[src/rtl/tx_slot_serializer_if.sv]
// Upstream payload stream into the slot serializer: one word per valid/ready transfer.
interface tx_slot_serializer_if #(
    parameter int DATA_W = 8
);
    logic [DATA_W-1:0] s_data;
    logic              s_valid;
    logic              s_ready;

    modport master (output s_data, output s_valid, input s_ready);
    modport slave  (input s_data, input s_valid, output s_ready);
endinterface

[src/rtl/tx_slot_serializer.sv]
// Bit-serial slot framer: on each slot flag sends a fixed preamble then WORDS_PER_SLOT
// upstream words MSB first, one bit per rising edge of the divided clock level clk_25m.
module tx_slot_serializer #(
    parameter int                DATA_W         = 8,
    parameter int                WORDS_PER_SLOT = 4,
    parameter int                PRE_W          = 8,
    parameter logic [PRE_W-1:0]  PRE_PATTERN    = PRE_W'(8'hA5)
) (
    input  logic                   clk,
    input  logic                   rst,
    input  logic                   clk_25m,
    input  logic                   time_slot_flag,
    tx_slot_serializer_if.slave    up,
    output logic                   tx_bit,
    output logic                   tx_en,
    output logic                   busy,
    output logic                   underrun
);
    localparam int MAX_W = (PRE_W > DATA_W) ? PRE_W : DATA_W;
    localparam int BC_W  = (MAX_W > 1) ? $clog2(MAX_W) : 1;
    localparam int WC_W  = $clog2(WORDS_PER_SLOT + 1);

    localparam logic [BC_W-1:0] PRE_LAST  = BC_W'(PRE_W - 1);
    localparam logic [BC_W-1:0] DATA_LAST = BC_W'(DATA_W - 1);
    localparam logic [BC_W-1:0] BC_ONE    = BC_W'(1);
    localparam logic [WC_W-1:0] WORDS_MAX = WC_W'(WORDS_PER_SLOT);
    localparam logic [WC_W-1:0] WC_ONE    = WC_W'(1);

    typedef enum logic [1:0] {IDLE, PRE, DATA} state_t;

    state_t            state;
    logic              clk_25m_d;
    logic              tick;
    logic              hold_valid;
    logic              take;
    logic              word_start;
    logic [DATA_W-1:0] hold_reg;
    logic [DATA_W-1:0] word_sr;
    logic [PRE_W-1:0]  pre_sr;
    logic [BC_W-1:0]   bit_cnt;
    logic [WC_W-1:0]   words_started;

    assign tick       = clk_25m & ~clk_25m_d;
    assign busy       = (state != IDLE);
    assign up.s_ready = (state != IDLE) & ~hold_valid & (words_started < WORDS_MAX);
    assign take       = up.s_valid & up.s_ready;
    assign word_start = (state == DATA) & tick & (bit_cnt == '0) & (words_started < WORDS_MAX);

    always_ff @(posedge clk or posedge rst) begin
        if (rst) begin
            state         <= IDLE;
            clk_25m_d     <= 1'b0;
            tx_bit        <= 1'b0;
            tx_en         <= 1'b0;
            underrun      <= 1'b0;
            hold_valid    <= 1'b0;
            bit_cnt       <= '0;
            words_started <= '0;
        end else begin
            clk_25m_d <= clk_25m;
            underrun  <= 1'b0;

            // A transfer needs an empty holding register, so it never races the word-start consume.
            if (take)
                hold_valid <= 1'b1;
            else if (word_start && hold_valid)
                hold_valid <= 1'b0;

            case (state)
                IDLE: begin
                    bit_cnt       <= '0;
                    words_started <= '0;
                    tx_en         <= 1'b0;
                    tx_bit        <= 1'b0;
                    if (time_slot_flag)
                        state <= PRE;
                end
                PRE: begin
                    if (tick) begin
                        tx_bit <= pre_sr[PRE_W-1];
                        tx_en  <= 1'b1;
                        if (bit_cnt == PRE_LAST) begin
                            state   <= DATA;
                            bit_cnt <= '0;
                        end else begin
                            bit_cnt <= bit_cnt + BC_ONE;
                        end
                    end
                end
                DATA: begin
                    if (tick) begin
                        // bit_cnt has wrapped after the last bit of the last word: close the frame.
                        if (bit_cnt == '0 && words_started == WORDS_MAX) begin
                            state  <= IDLE;
                            tx_en  <= 1'b0;
                            tx_bit <= 1'b0;
                        end else begin
                            tx_en <= 1'b1;
                            if (bit_cnt == '0) begin
                                words_started <= words_started + WC_ONE;
                                tx_bit        <= hold_valid & hold_reg[DATA_W-1];
                                underrun      <= ~hold_valid;
                            end else begin
                                tx_bit <= word_sr[DATA_W-1];
                            end
                            bit_cnt <= (bit_cnt == DATA_LAST) ? '0 : bit_cnt + BC_ONE;
                        end
                    end
                end
                default: state <= IDLE;
            endcase
        end
    end

    // Datapath shift/holding registers carry no reset; hold_valid alone qualifies their contents.
    always_ff @(posedge clk) begin
        if (state == IDLE)
            pre_sr <= PRE_PATTERN;
        else if (state == PRE && tick)
            pre_sr <= pre_sr << 1;

        if (take)
            hold_reg <= up.s_data;

        if (word_start)
            word_sr <= hold_valid ? (hold_reg << 1) : '0;
        else if (state == DATA && tick)
            word_sr <= word_sr << 1;
    end
endmodule

[src/flat_wrapper.sv]
// flat-port wrapper written by rule: the top's interface ports become plain ports
module tx_slot_serializer_flat 
#(
    parameter int                DATA_W         = 8,
    parameter int                WORDS_PER_SLOT = 4,
    parameter int                PRE_W          = 8,
    parameter logic [PRE_W-1:0]  PRE_PATTERN    = PRE_W'(8'hA5)
)
  (clk, rst, clk_25m, time_slot_flag, tx_bit, tx_en, busy, underrun, up_s_data, up_s_valid, up_s_ready);
  tx_slot_serializer_if #(.DATA_W(DATA_W)) up_i ();
  input  logic clk;
  input  logic rst;
  input  logic clk_25m;
  input  logic time_slot_flag;
  output logic tx_bit;
  output logic tx_en;
  output logic busy;
  output logic underrun;
  input wire logic [$bits(up_i.s_data)-1:0] up_s_data;
  input wire logic [$bits(up_i.s_valid)-1:0] up_s_valid;
  output wire logic [$bits(up_i.s_ready)-1:0] up_s_ready;
  assign up_i.s_data = up_s_data;
  assign up_i.s_valid = up_s_valid;
  assign up_s_ready = up_i.s_ready;
  tx_slot_serializer #(.DATA_W(DATA_W), .WORDS_PER_SLOT(WORDS_PER_SLOT), .PRE_W(PRE_W), .PRE_PATTERN(PRE_PATTERN)) u_core (.clk(clk), .rst(rst), .clk_25m(clk_25m), .time_slot_flag(time_slot_flag), .up(up_i), .tx_bit(tx_bit), .tx_en(tx_en), .busy(busy), .underrun(underrun));
endmodule
[config.mk]
export PLATFORM = ihp-sg13g2
export DESIGN_NAME = tx_slot_serializer_flat
export DESIGN_NICKNAME = d
export VERILOG_FILES = /design/src/rtl/tx_slot_serializer_if.sv /design/src/rtl/tx_slot_serializer.sv /design/src/flat_wrapper.sv
export SDC_FILE = /design/constraint.sdc
export NUM_CORES = 1
export LEC_CHECK = 0
export BUFFER_PORTS_ARGS = -buffer_cell sg13g2_buf_1
export CAP_MARGIN = 40
export CORE_UTILIZATION = 35
export CTS_BUF_LIST = sg13g2_buf_8
export DETAILED_ROUTE_END_ITERATION = 10
export PLACE_DENSITY = 0.61
export RECOVER_POWER = 25
export SLEW_MARGIN = 20
export SYNTH_ARGS = -nofsm -noshare
export SYNTH_HDL_FRONTEND = slang
export SYNTH_SLANG_ARGS = --single-unit
[constraint.sdc]
create_clock -name clk -period 2.1 [get_ports clk]
set_input_delay 0.21 -clock clk [delete_from_list [all_inputs] [get_ports clk]]
set_output_delay 0.21 -clock clk [all_outputs]
set_load 0.02 [all_outputs]
After elaboration in Yosys (flattened, before gate mapping):

Index checks and enable logic that the tools add are counted.
Widths: inputs -> output; s select.

* bits in registers: 37
* output and inout port bits: 5
* input bits: 13
* logic and storage cells: 83

* muxes and demuxes: 33
* $lt $le $gt $ge: 1
* add/subtract/negate cells: 2
* equal/unequal tests: 11
* reduce and logical (&&, ||, !) cells: 15
* bitwise logic cells: 10

Operators by type and width (count)
* $mux 8: 3
* $mux 3: 7
* $mux 1: 13
* $mux 2: 5
* $pmux 3 s3: 1
* $and 1x1->1: 8
* $ne 2x2->1 const B: 4
* $reduce_and 4->1: 2
* $reduce_bool 2->1: 4
* $add 3x1->3 const B: 2
* $eq 3x3->1 const B: 2
* $ne 2x1->1 const B: 3
* $pmux 1 s3: 2
* $pmux 2 s3: 1
* $pmux 3 s2: 1
* $reduce_and 5->1: 1
* $logic_and 1x1->1: 4
* $logic_not 3->1: 1
* $lt 3x3->1 const B: 1
* $reduce_and 3->1: 1
* $reduce_bool 3->1: 1
* $eq 2x1->1 const B: 1
* $eq 2x2->1 const B: 1
* $logic_not 2->1: 1
* $not 1->1: 2

Depth between registers and ports, before layout:

Gate-level depths: netlist of the first run.

* depth in word-level cells: 8
* gate-level depth with buffers: 6
* depth with buffers taken out: 4

Worst setup path before layout of the first run:

Ideal clock, no wire load.

* path kind: reg-to-reg
* start point: register u_core.state[0]
* end point: register u_core.hold_reg[1]
* period minus slack after synthesis: 892 ps
* slack: 1208 ps
* required time: 1982 ps
* arrival: 774 ps
* stages on the path, launching flop included: 7
* buffers on the path: 2
* path through: dfrbpq_1 buf_8 nor2_2 nor3_2 nand2_1 buf_4 mux2_1

* word-level cells in the longest chain between the ends: 4

Ends and longest elaborated chain
* start: declaration: line tx_slot_serializer.sv:31 `state_t state;`
* start signal: assignment: line tx_slot_serializer.sv:51 `state <= IDLE;`
* start signal: assignment: line tx_slot_serializer.sv:76 `state <= PRE;`
* start signal: assignment: line tx_slot_serializer.sv:83 `state <= DATA;`
* $reduce_bool 2->1: line tx_slot_serializer.sv:45 `assign up.s_ready = (state != IDLE) & ~hold_valid & (words_started < WORDS_MAX);`
* $and 1x1->1 (2 in a row): line tx_slot_serializer.sv:45
* net up_s_ready: line flat_wrapper.sv:21 `output wire logic [$bits(up_i.s_ready)-1:0] up_s_ready;`
* $and 1x1->1: line tx_slot_serializer.sv:46 `assign take = up.s_valid & up.s_ready;`
* end signal: assignment: line tx_slot_serializer.sv:123 `hold_reg <= up.s_data;`
* end: declaration: line tx_slot_serializer.sv:37 `logic [DATA_W-1:0] hold_reg;`

The timed path passes the listed nets, and every way through them passes these cells.
A chain may end at the register's enable or synchronous reset.

Final worst setup path of the first run:

* start point: register u_core.state[1]
* end point: register u_core.pre_sr[2]

* word-level cells in the longest chain between the ends: 2
* elaborated cells between the ends (all ways): 3
* classes of those cells: eq/ne (1); reduce/logical (2)

Ends and longest elaborated chain
* $eq 2x1->1: line tx_slot_serializer.sv:119 `else if (state == PRE && tick)`
* $logic_and 1x1->1: line tx_slot_serializer.sv:119
* end signal: assignment: line tx_slot_serializer.sv:120 `pre_sr <= pre_sr << 1;`
* end: declaration: line tx_slot_serializer.sv:39 `logic [PRE_W-1:0] pre_sr;`

Several ways; a longest one is shown, not always the timed one.

==> reports/summary.log, run 1 <==
INFO  run_status     run_status=complete, no violations
INFO  floorplan      num_rows=25
INFO  clock_tree     numCtsBuffers=9
INFO  timing         skew=0.00275ns
INFO  yosys          ys_top_cells_by_area=sg13g2_dfrbpq_1 55%, sg13g2_mux2_1 8.4%, sg13g2_nand2_1 6.5%
INFO  final_layout   final_design_area_no_fill=3710squm
INFO  global_routing grt_use_total=4.42%
INFO  yosys          syn_avg_cell_area=18.0squm
INFO  worst_hold_path holdPathStages=1
INFO  clock_tree     cts_buffer_depth=2
INFO  route          residual_antenna_violating_net_count_after_detailed_routing=0
INFO  yosys          synth_top_cell_area_share=54.5%
INFO  timing         slew_headroom=90.4%
INFO  worst_setup_path timing.critical_path.cells=buf_1 -> buf_1 -> buf_1 -> inv_1 -> nand2_1 -> o21ai_1 -> a22oi_1
INFO  power          power.leakage=345nW
INFO  worst_setup_path required=2.14ns
INFO  floorplan      design.core.area=9030squm
INFO  placement      placement.cell_area=3480squm
INFO  yosys          synth.yosys.seq_area_share=54.5%
INFO  yosys          synthDominantAreaCellType=sg13g2_dfrbpq_1
INFO  worst_hold_path hold_class=in2reg
INFO  worst_setup_path reg2reg_slack=0.94ns
INFO  floorplan      design.die.area=17200squm
INFO  global_routing grt-ovfl-total=0
INFO  route          detailedRoute.firstIterationViolations=44
INFO  worst_setup_path critical_path.reg2reg.endpoint=u_core.pre_sr[2]
INFO  yosys          synth.top_cells.by_count=36 x sg13g2_dfrbpq_1, 29 x sg13g2_nand2_1, 20 x sg13g2_o21ai_1
INFO  timing         timing.hold.ws=0.154ns
INFO  final_layout   share_of_layout_cells_above_drive_strength_1=6.84%
INFO  floorplan      chipHeight=131um
INFO  clock_tree     postCtsHoldBufs=0
INFO  placement      gp_congestion=0.476
INFO  power          power.density_cell_area=580nW/um^2
INFO  floorplan      initial_utilization=35.8%
INFO  clock_tree     root_buffer_selected_by_cts=sg13g2_buf_8
INFO  worst_setup_path regToRegStartpoint=u_core.state[1]
INFO  timing         finalCritPeriodShare=55.4%
INFO  global_routing grt_max_degree=9
INFO  clock_tree     tritoncts_num_sinks=36
INFO  global_routing grt_first_pass_wirelength=8220um
INFO  timing         hold_violations=0
INFO  clock_tree     cts-resized-gates=0
INFO  worst_setup_path crit_path_max_fanout=8
INFO  route          drc=0
INFO  worst_setup_path cp-start-kind=register
INFO  timing         drv_slew=0
INFO  placement      numPortBuffers=17
INFO  route          route.detailed.vias_per_inst=5.70
INFO  timing         grt_setup_unrepaired=no
INFO  yosys          yosysUniqueCellTypes=27
INFO  route          wl_per_cell=21.0um
INFO  placement      place_inst=221
INFO  final_layout   layout-area-overhead-vs-synth=14.8%
INFO  route          drt-total-wl=4930um
INFO  final_layout   stdcell_count=234
INFO  clock_tree     postCtsSetupBuffers=0
INFO  worst_setup_path ff2ff_path_depth=7
INFO  clock_tree     clkTransAtPathRegs=0.03ns
INFO  yosys          synth-main-ff-cell=sg13g2_dfrbpq_1
INFO  yosys          gate_count_post_synth=180
INFO  timing         totalNegativeSetupSlack=0ns
INFO  worst_setup_path critical_path.top_delay_family=buffers and inverters
INFO  final_layout   insertedDiodeCount=0
INFO  worst_setup_path worst_path_most_repeated_cell=sg13g2_buf_1
INFO  worst_setup_path category_of_the_critical_setup_timing_path=reg2reg
INFO  yosys          synth.yosys.warnings=1
INFO  worst_hold_path hold_path.startpoint=clk_25m
INFO  clock_tree     insertion_delay=0.17ns
INFO  run            maxCapViolations=0
INFO  placement      hpwl=3630um
INFO  clock_tree     h-tree-depth=3
INFO  clock_tree     tritoncts_clock_tree=built
INFO  route          num_vias=1334
INFO  worst_setup_path critical_path_at=1.21ns
INFO  timing         fmaxAchievable=860MHz
INFO  global_routing grt_pass1_vias=1394
INFO  timing         final_period_minus_worst_setup_slack=1.16ns
INFO  worst_setup_path kind_of_end_point_of_the_critical_path=register
INFO  global_routing grt_antenna_before_repair=0
INFO  worst_setup_path stage_delay_of_the_slowest_cell_on_the_critical_path=0.22ns
INFO  timing         setup_viol=0
INFO  worst_setup_path worstPathBufferInverterCount=4
INFO  yosys          synthMostInstantiatedCell=sg13g2_dfrbpq_1
INFO  final_layout   layout.nets=245
INFO  timing         tightest_slew=0.241ns
INFO  power          power.ir.vdd_worst=3.27mV
INFO  floorplan      well_tap_count=0
INFO  route          drt-pass1-iter-count=4
INFO  floorplan      chipWidth=131um
INFO  floorplan      ios=18
INFO  timing         max_fanout_violation_count=0
INFO  final_layout   nFillCells=577
INFO  worst_hold_path whs_endpoint=u_core.clk_25m_d
INFO  yosys          synth-seq-cells=36
INFO  worst_setup_path critPathSlowestCell=sg13g2_dfrbpq_1
INFO  yosys          synth_area=3240squm
## through the flow
stage | power [mW] | worst slack (ns) | utilization [%]
5_1_grt | 2.27 | 0.788 | 41.1
3_5_place_dp | 1.65 | 0.910 | 38.6
6_report | 2.15 | 0.937 | 41.1
2_1_floorplan | 1.59 | 1.21 | -
4_1_cts | 2.17 | 0.930 | 41.1
3_3_place_gp | 1.65 | 0.918 | 38.6
## worst max path at each step
stage / start / to / slack (ns) / cells past startpoint
final: u_core.state[1] / u_core.pre_sr[2] / 0.94 / 7
after global routing: u_core.state[1] / u_core.pre_sr[2] / 0.79 / 7
after CTS: u_core.state[1] / u_core.pre_sr[5] / 0.93 / 7
after detailed placement: clk_25m / u_core.words_started[1] / 0.91 / 6
after global placement: clk_25m / u_core.words_started[1] / 0.92 / 6
after floorplan: u_core.state[0] / u_core.hold_reg[1] / 1.21 / 6
## power by group
part / total, mW / internal, mW / switching (mW)
sequential: 1.29 / 1.20 / 0.0892
clock: 0.510 / 0.320 / 0.190
combinational: 0.354 / 0.164 / 0.189
total: 2.15 / 1.68 / 0.469
## final cells by class
| type | instances | area (sq um) | share of cell area [%] |
|---|---|---|---|
| Inverter | 10 | 54.4 | 1.47 |
| Timing Repair Buffer | 29 | 210 | 5.67 |
| Clock buffer | 9 | 212 | 5.72 |
| Tie cell | 23 | 167 | 4.49 |
| Sequential cell | 36 | 1760 | 47.5 |
| Multi-Input combinational cell | 123 | 1280 | 34.6 |
| Clock inverter | 4 | 21.8 | 0.586 |
## metal layers
layer | GRT usage [%] | wire, um | up-vias
Metal5 | 0 | 6 | -
Metal4 | 0 | 44 | 2
Metal3 | 7.22 | 2400 | 13
Metal2 | 10.9 | 2470 | 592
Metal1 | - | - | 727
## placed cells by master, fill, tap and decap left out, drive strengths merged
master	instances
a22oi	7
nand4	4
mux2	16
a21oi	7
nand3	7
xor2	1
inv	14
nor3	4
or3	1
nor4	1
nor2b	6
a21o	6
buf	38
tiehi	23
nor2	9
nand2b	2
nand2	29
dfrbpq	36
o21ai	20
or4	1
and2	2
## worst reg2reg max path: cells and delay by family, from the launching register on
family | cells | stage delay [ns]
flops | 1 | 0.22
compound gates | 2 | 0.16
simple gates | 1 | 0.09
buf+inv | 4 | 0.56
## kinds of logic after synthesis
logic type / count (synthesis) / synth area share, %
AOI/OAI and AO/OA: 40 / 12.3
xor gates and xnor gates: 1 / 0.449
buffers and inverters: 20 / 5.55
DFF: 36 / 54.5
muxes: 16 / 9.03
other: 1 / 0.224
and+or+nand+nor: 66 / 17.9
No activity file was read; power rests on OpenSTA's default activity.
==> run 2, diff against run 1 <==
--- a/config.mk
+++ b/config.mk
@@ -10,7 +10,7 @@
 export CORE_UTILIZATION = 35
 export CTS_BUF_LIST = sg13g2_buf_8
 export DETAILED_ROUTE_END_ITERATION = 10
-export PLACE_DENSITY = 0.61
+export PLACE_DENSITY = 0.63
 export RECOVER_POWER = 25
 export SLEW_MARGIN = 20
 export SYNTH_ARGS = -nofsm -noshare
==> constraint.sdc (replaced) <==
create_clock -name clk -period 1 [get_ports clk]
set_input_delay 0.1 -clock clk [delete_from_list [all_inputs] [get_ports clk]]
set_output_delay 0.1 -clock clk [all_outputs]
set_load 0.02 [all_outputs]
==> reports/summary.log, run 2 (synthesis gave the netlist of run 1 again) <==
INFO  timing         totalNegativeSetupSlack=0ns [unchanged]
INFO  route          route.detailed.vias_per_inst=5.61 [-1.6%]
INFO  worst_setup_path stage_delay_of_the_slowest_cell_on_the_critical_path=0.18ns [-0.04 ns]
INFO  power          power.density_cell_area=1200nW/um^2 [+110%]
INFO  route          num_vias=1363 [+2.2%]
INFO  final_layout   layout-area-overhead-vs-synth=19.1%
INFO  floorplan      num_rows=25 [unchanged]
INFO  floorplan      chipHeight=131um [unchanged]
INFO  placement      numPortBuffers=17 [unchanged]
INFO  clock_tree     insertion_delay=0.17ns [about the same]
INFO  worst_setup_path reg2reg_slack=0.08ns [-0.86 ns]
INFO  worst_setup_path critical_path_at=0.97ns [-0.24 ns]
INFO  floorplan      ios=18 [unchanged]
INFO  final_layout   insertedDiodeCount=0 [unchanged]
INFO  run_status     run_status=complete, no violations
INFO  worst_setup_path cp-start-kind=register
INFO  final_layout   share_of_layout_cells_above_drive_strength_1=11.1% [+4.3 points]
INFO  worst_setup_path timing.critical_path.cells=nand2b_2 -> buf_8 -> o21ai_1 -> a21oi_1 -> a21o_1
INFO  route          drc=0 [unchanged]
INFO  worst_hold_path hold_class=in2reg
INFO  placement      gp_congestion=0.477 [about the same]
INFO  worst_hold_path hold_path.startpoint=clk_25m
INFO  worst_setup_path crit_path_max_fanout=6 [-2]
INFO  worst_setup_path category_of_the_critical_setup_timing_path=reg2reg
INFO  timing         grt_setup_unrepaired=no
INFO  worst_setup_path required=1.05ns [-1.09 ns]
INFO  worst_setup_path kind_of_end_point_of_the_critical_path=register
INFO  timing         finalCritPeriodShare=92.4% [+37 points]
INFO  power          power.ir.vdd_worst=7.86mV [+140%]
INFO  timing         final_period_minus_worst_setup_slack=0.924ns [-0.240 ns]
INFO  global_routing grt-ovfl-total=0 [unchanged]
INFO  global_routing grt_max_degree=9 [unchanged]
INFO  worst_setup_path regToRegStartpoint=u_core.clk_25m_d
INFO  floorplan      design.die.area=17200squm [unchanged]
INFO  timing         setup_viol=0 [unchanged]
INFO  final_layout   nFillCells=561 [-2.8%]
INFO  final_layout   final_cell_mix=35 x sg13g2_dfrbpq_1, 30 x sg13g2_buf_1, 29 x sg13g2_nand2_1
INFO  route          drt-total-wl=4980um [+1.1%]
INFO  timing         hold_violations=0 [unchanged]
INFO  timing         slew_headroom=90.4% [about the same]
INFO  clock_tree     clkTransAtPathRegs=0.03ns [about the same]
INFO  global_routing grt_first_pass_wirelength=8320um [+1.2%]
INFO  floorplan      design.core.area=9030squm [unchanged]
INFO  worst_setup_path critical_path.reg2reg.endpoint=u_core.bit_cnt[0]
INFO  clock_tree     cts_buffer_depth=2 [unchanged]
INFO  timing         max_fanout_violation_count=0 [unchanged]
INFO  global_routing grt_use_total=4.35% [-0.065 points]
INFO  final_layout   layout.nets=254 [+3.7%]
INFO  timing         fmaxAchievable=1080MHz [+26%]
INFO  global_routing grt_pass1_vias=1418 [+1.7%]
INFO  timing         tightest_slew=0.241ns [+0.000751 ns]
INFO  worst_hold_path holdPathStages=1 [unchanged]
INFO  worst_setup_path worstSetupStartpoint=u_core.clk_25m_d
INFO  power          power.leakage=341nW [-0.94%]
INFO  final_layout   total_area_of_multi_input_combinational_cells=1290squm [+0.57%]
INFO  final_layout   post-route-util=42.7% [+1.5 points]
INFO  route          detailedRoute.firstIterationViolations=55 [+25%]
INFO  worst_setup_path critPathSlowestCell=sg13g2_nand2b_2
INFO  worst_setup_path ff2ff_path_depth=5 [-2]
INFO  route          residual_antenna_violating_net_count_after_detailed_routing=0 [unchanged]
INFO  run            maxCapViolations=0 [unchanged]
INFO  final_layout   area.sequential=1770squm [+0.10%]
INFO  floorplan      chipWidth=131um [unchanged]
INFO  timing         drv_slew=0 [unchanged]
INFO  route          wl_per_cell=20.5um [-2.6%]
INFO  route          drt-pass1-iter-count=4 [unchanged]
INFO  timing         skew=0.00214ns [-0.000614 ns]
INFO  clock_tree     tritoncts_clock_tree=built
INFO  global_routing grt_antenna_before_repair=0 [unchanged]
INFO  floorplan      well_tap_count=0 [unchanged]
INFO  floorplan      initial_utilization=35.8% [unchanged]
INFO  worst_hold_path whs_endpoint=u_core.clk_25m_d
INFO  clock_tree     numCtsBuffers=9 [unchanged]
INFO  final_layout   final_common_cell=sg13g2_dfrbpq_1
INFO  clock_tree     root_buffer_selected_by_cts=sg13g2_buf_8
INFO  clock_tree     h-tree-depth=3 [unchanged]
INFO  placement      hpwl=3760um [+3.7%]
INFO  clock_tree     tritoncts_num_sinks=36 [unchanged]
==> run 2: critical path: cells and delay by family (launching register included) <==
kind                   cells  cell delay (ns)
AOI/OAI and AO/OA          3             0.34
and+or+nand+nor            1             0.18
buffers and inverters      1             0.12
DFF                        1             0.17
==> run 2: how the worst max path moves through the flow <==
stage                              end  slack [ns]  cells past startpoint
finish               u_core.bit_cnt[0]        0.08                      5
global route         u_core.bit_cnt[0]       0.003                      5
CTS                  u_core.word_sr[7]        0.04                      5
detailed placement   u_core.word_sr[3]        0.05                      5
global placement     u_core.word_sr[7]        0.04                      5
floorplan           u_core.hold_reg[1]        0.11                      6
==> run 2: per-stage QoR <==
step | cell area [sq um] | power, mW | cells | hold slack [ns] | setup slack, ns
floorplan | 3390 | 3.34 | 202 | 0.132 | 0.108
global placement | 3560 | 3.49 | 227 | 0.221 | 0.0384
detailed placement | 3560 | 3.51 | 227 | 0.221 | 0.0517
CTS | 3790 | 4.59 | 240 | 0.0419 | 0.0399
global route | 3850 | 4.84 | 243 | 0.0475 | 0.00271
finish | 3850 | 4.62 | 243 | 0.0468 | 0.0763
==> run 2: area by class of cell <==
type	instances	area share (%)
flip-flops and latches	36	45.8
repair buffers	38	8.81
multi-input cells	123	33.5
clock inverters	4	0.565
tie cells	23	4.33
clock buffers	9	5.51
inverters	10	1.41
==> run 2: report_power, final <==
| group | internal (mW) | switching [mW] |
|---|---|---|
| registers | 2.52 | 0.186 |
| clock network | 0.671 | 0.384 |
| logic | 0.420 | 0.432 |
| total | 3.61 | 1.00 |
==> run 2: what timing repair did <==
| action | in CTS | in global routing |
|---|---|---|
| setup buffers | 0 | 3 |
| resized for setup | 0 | 8 |
| hold buffers | 0 | 0 |
| hold endpoints to repair | 0 | 0 |
| setup endpoints to repair | 0 | 19 |
==> run 2: routing by layer <==
layer | track usage (%) | wire [um] | up-vias
Metal1 | - | - | 748
Metal2 | 10.6 | 2580 | 607
Metal3 | 7.20 | 2380 | 8
Metal4 | 0 | 28 | 0
Metal5 | 0 | 0 | -
==> run 3, diff against run 2 <==
--- a/config.mk
+++ b/config.mk
@@ -7,10 +7,10 @@
 export LEC_CHECK = 0
 export BUFFER_PORTS_ARGS = -buffer_cell sg13g2_buf_1
 export CAP_MARGIN = 40
-export CORE_UTILIZATION = 35
+export CORE_UTILIZATION = 50
 export CTS_BUF_LIST = sg13g2_buf_8
 export DETAILED_ROUTE_END_ITERATION = 10
-export PLACE_DENSITY = 0.63
+export PLACE_DENSITY = 0.82
 export RECOVER_POWER = 25
 export SLEW_MARGIN = 20
 export SYNTH_ARGS = -nofsm -noshare
==> reports/summary.log, run 3 (synthesis gave the netlist of run 1 again) <==
INFO  floorplan      chipHeight=115um [-12%]
INFO  timing         worst_slack=0.0470ns [-0.0293 ns]
INFO  route          detailedRoute.firstIterationViolations=89 [+62%]
INFO  route          route.detailed.vias_per_inst=5.58 [-0.44%]
INFO  timing         slew_headroom=91.6% [+1.2 points]
INFO  global_routing grt_max_degree=9 [unchanged]
INFO  final_layout   final_common_cell=sg13g2_dfrbpq_1
INFO  final_layout   layout.nets=254 [unchanged]
INFO  placement      numPortBuffers=17 [unchanged]
INFO  final_layout   area.sequential=1770squm [unchanged]
INFO  floorplan      design.die.area=13300squm [-23%]
INFO  timing         setup_viol=0 [unchanged]
INFO  timing         skew=0.00197ns [-0.000174 ns]
INFO  timing         drv_slew=0 [unchanged]
INFO  worst_setup_path crit_path_max_fanout=6 [unchanged]
INFO  worst_setup_path cp-start-kind=register
INFO  worst_setup_path required=1.05ns [about the same]
INFO  final_layout   final_cell_mix=35 x sg13g2_dfrbpq_1, 34 x sg13g2_buf_1, 29 x sg13g2_nand2_1
INFO  floorplan      initial_utilization=53.4% [+18 points]
INFO  worst_hold_path hold_class=in2reg
INFO  placement      pre_cts_slack=0.00341ns [-0.0483 ns]
INFO  worst_setup_path worstSetupStartpoint=u_core.bit_cnt[0]
INFO  global_routing grt_pass1_vias=1443 [+1.8%]
INFO  floorplan      well_tap_count=0 [unchanged]
INFO  timing         finalCritPeriodShare=95.3% [+2.9 points]
INFO  worst_setup_path critical_path_at=1.01ns [+0.04 ns]
INFO  placement      hpwl=3650um [-2.9%]
INFO  power          power.ir.vdd_worst=16.9mV [+110%]
INFO  floorplan      design.core.area=6060squm [-33%]
INFO  clock_tree     numCtsBuffers=9 [unchanged]
INFO  clock_tree     cts_buffer_depth=2 [unchanged]
INFO  floorplan      ios=18 [unchanged]
INFO  final_layout   layout-area-overhead-vs-synth=17.8%
INFO  final_layout   insertedDiodeCount=0 [unchanged]
INFO  final_layout   share_of_layout_cells_above_drive_strength_1=9.05% [-2.1 points]
INFO  floorplan      num_rows=20 [-20%]
INFO  placement      gp_congestion=0.485 [+1.7%]
INFO  route          drt-total-wl=5020um [+0.78%]
INFO  worst_setup_path category_of_the_critical_setup_timing_path=reg2reg
INFO  power          power.leakage=161nW [-53%]
INFO  route          drc=0 [unchanged]
INFO  timing         tightest_slew=0.212ns [-0.0298 ns]
INFO  clock_tree     clkTransAtPathRegs=0.03ns [about the same]
INFO  route          wl_per_cell=20.7um [+0.78%]
INFO  final_layout   nFillCells=309 [-45%]
INFO  global_routing grt_first_pass_wirelength=8600um [+3.4%]
INFO  worst_hold_path hold_path.startpoint=clk_25m
INFO  clock_tree     insertion_delay=0.17ns [about the same]
INFO  timing         max_fanout_violation_count=0 [unchanged]
INFO  clock_tree     tritoncts_num_sinks=36 [unchanged]
INFO  timing         fmaxAchievable=1050MHz [-3.1%]
INFO  run_status     run_status=complete, no violations
INFO  floorplan      chipWidth=115um [-12%]
INFO  worst_setup_path kind_of_end_point_of_the_critical_path=register
INFO  timing         hold_violations=0 [unchanged]
INFO  route          num_vias=1357 [-0.44%]
INFO  global_routing grt_antenna_before_repair=0 [unchanged]
INFO  run            maxCapViolations=0 [unchanged]
INFO  timing         timing.hold.ws=0.0548ns [+0.00794 ns]
INFO  clock_tree     h-tree-depth=3 [unchanged]
INFO  power          power.density_cell_area=1210nW/um^2 [+1.1%]
INFO  final_layout   total_area_of_multi_input_combinational_cells=1290squm [-0.28%]
INFO  timing         final_period_minus_worst_setup_slack=0.953ns [+0.0293 ns]
INFO  worst_setup_path regToRegStartpoint=u_core.bit_cnt[0]
INFO  route          drt-pass1-iter-count=4 [unchanged]
INFO  clock_tree     tritoncts_clock_tree=built
INFO  global_routing grt_use_total=5.78% [+1.4 points]
INFO  route          residual_antenna_violating_net_count_after_detailed_routing=0 [unchanged]
INFO  clock_tree     root_buffer_selected_by_cts=sg13g2_buf_8
INFO  global_routing grt-ovfl-total=0 [unchanged]
[run 3: cell types whose count changed in the layout (fill, tap and decap cells not counted)]
cell / before / now
sg13g2_nor2_1: 6 / 7
sg13g2_buf_2: 4 / 2
sg13g2_buf_8: 12 / 10
sg13g2_nor2_2: 3 / 2
sg13g2_buf_1: 30 / 34
[run 3: path summary, 6_finish.rpt]
path / to / slack [ns] / depth (start not counted)
worst max-delay path: u_core.words_started[1] / 0.05 / 5
worst min-delay path: u_core.clk_25m_d / 0.05 / 1
worst max register to register: u_core.words_started[1] / 0.05 / 5
worst min register to register: u_core.tx_en / 0.29 / 2
max in group asynchronous: u_core.tx_en / 0.47 / 3
min in group asynchronous: u_core.bit_cnt[1] / 0.28 / 2
[run 3: area by class of cell]
| type | count | share of cell area (%) |
|---|---|---|
| tie | 23 | 4.38 |
| clock inverter | 4 | 0.571 |
| inverter | 10 | 1.43 |
| multi-input combinational | 123 | 33.8 |
| timing repair buffer | 38 | 7.95 |
| clock buffer | 9 | 5.57 |
| sequential | 36 | 46.3 |
[run 3: report_power, final]
group	internal, mW	switching, mW
Sequential	2.53	0.191
Combinational	0.410	0.434
Clock	0.671	0.385
[run 3: through the flow]
stage | utilization [%] | setup TNS, ns | instance area (sq um) | cells | total power [mW]
after detailed placement | 58.8 | 0 | 3560 | 229 | 3.51
after CTS | 62.7 | 0 | 3800 | 242 | 4.59
after floorplan | - | 0 | 3390 | 202 | 3.34
after global routing | 62.9 | -0.0191 | 3810 | 243 | 4.86
after global placement | 58.8 | 0 | 3560 | 229 | 3.48
final | 62.9 | 0 | 3810 | 243 | 4.62
[run 3: per-layer routing]
layer | share of wire, % | routed length (um) | GRT usage (%)
Metal5 | 0 | 0 | 0
Metal4 | 2.4 | 120 | 0.140
Metal2 | 52 | 2600 | 14.1
Metal3 | 46 | 2300 | 9.43
[run 3: critical path: stages (launching register included)]
cell	delay [ns]
sg13g2_dfrbpq_1	0.21
sg13g2_nor3_2	0.15
sg13g2_buf_8	0.12
sg13g2_nand3_1	0.11
sg13g2_a21o_1	0.14
sg13g2_a21o_1	0.11
[run 3: timing repair]
item                                    CTS  global route
gates resized for setup                   0             3
setup buffers                             0             1
hold buffers                              0             0
pin swaps                                 1             2
endpoints found under the hold margin     0             0
endpoints found under the setup margin    1            10
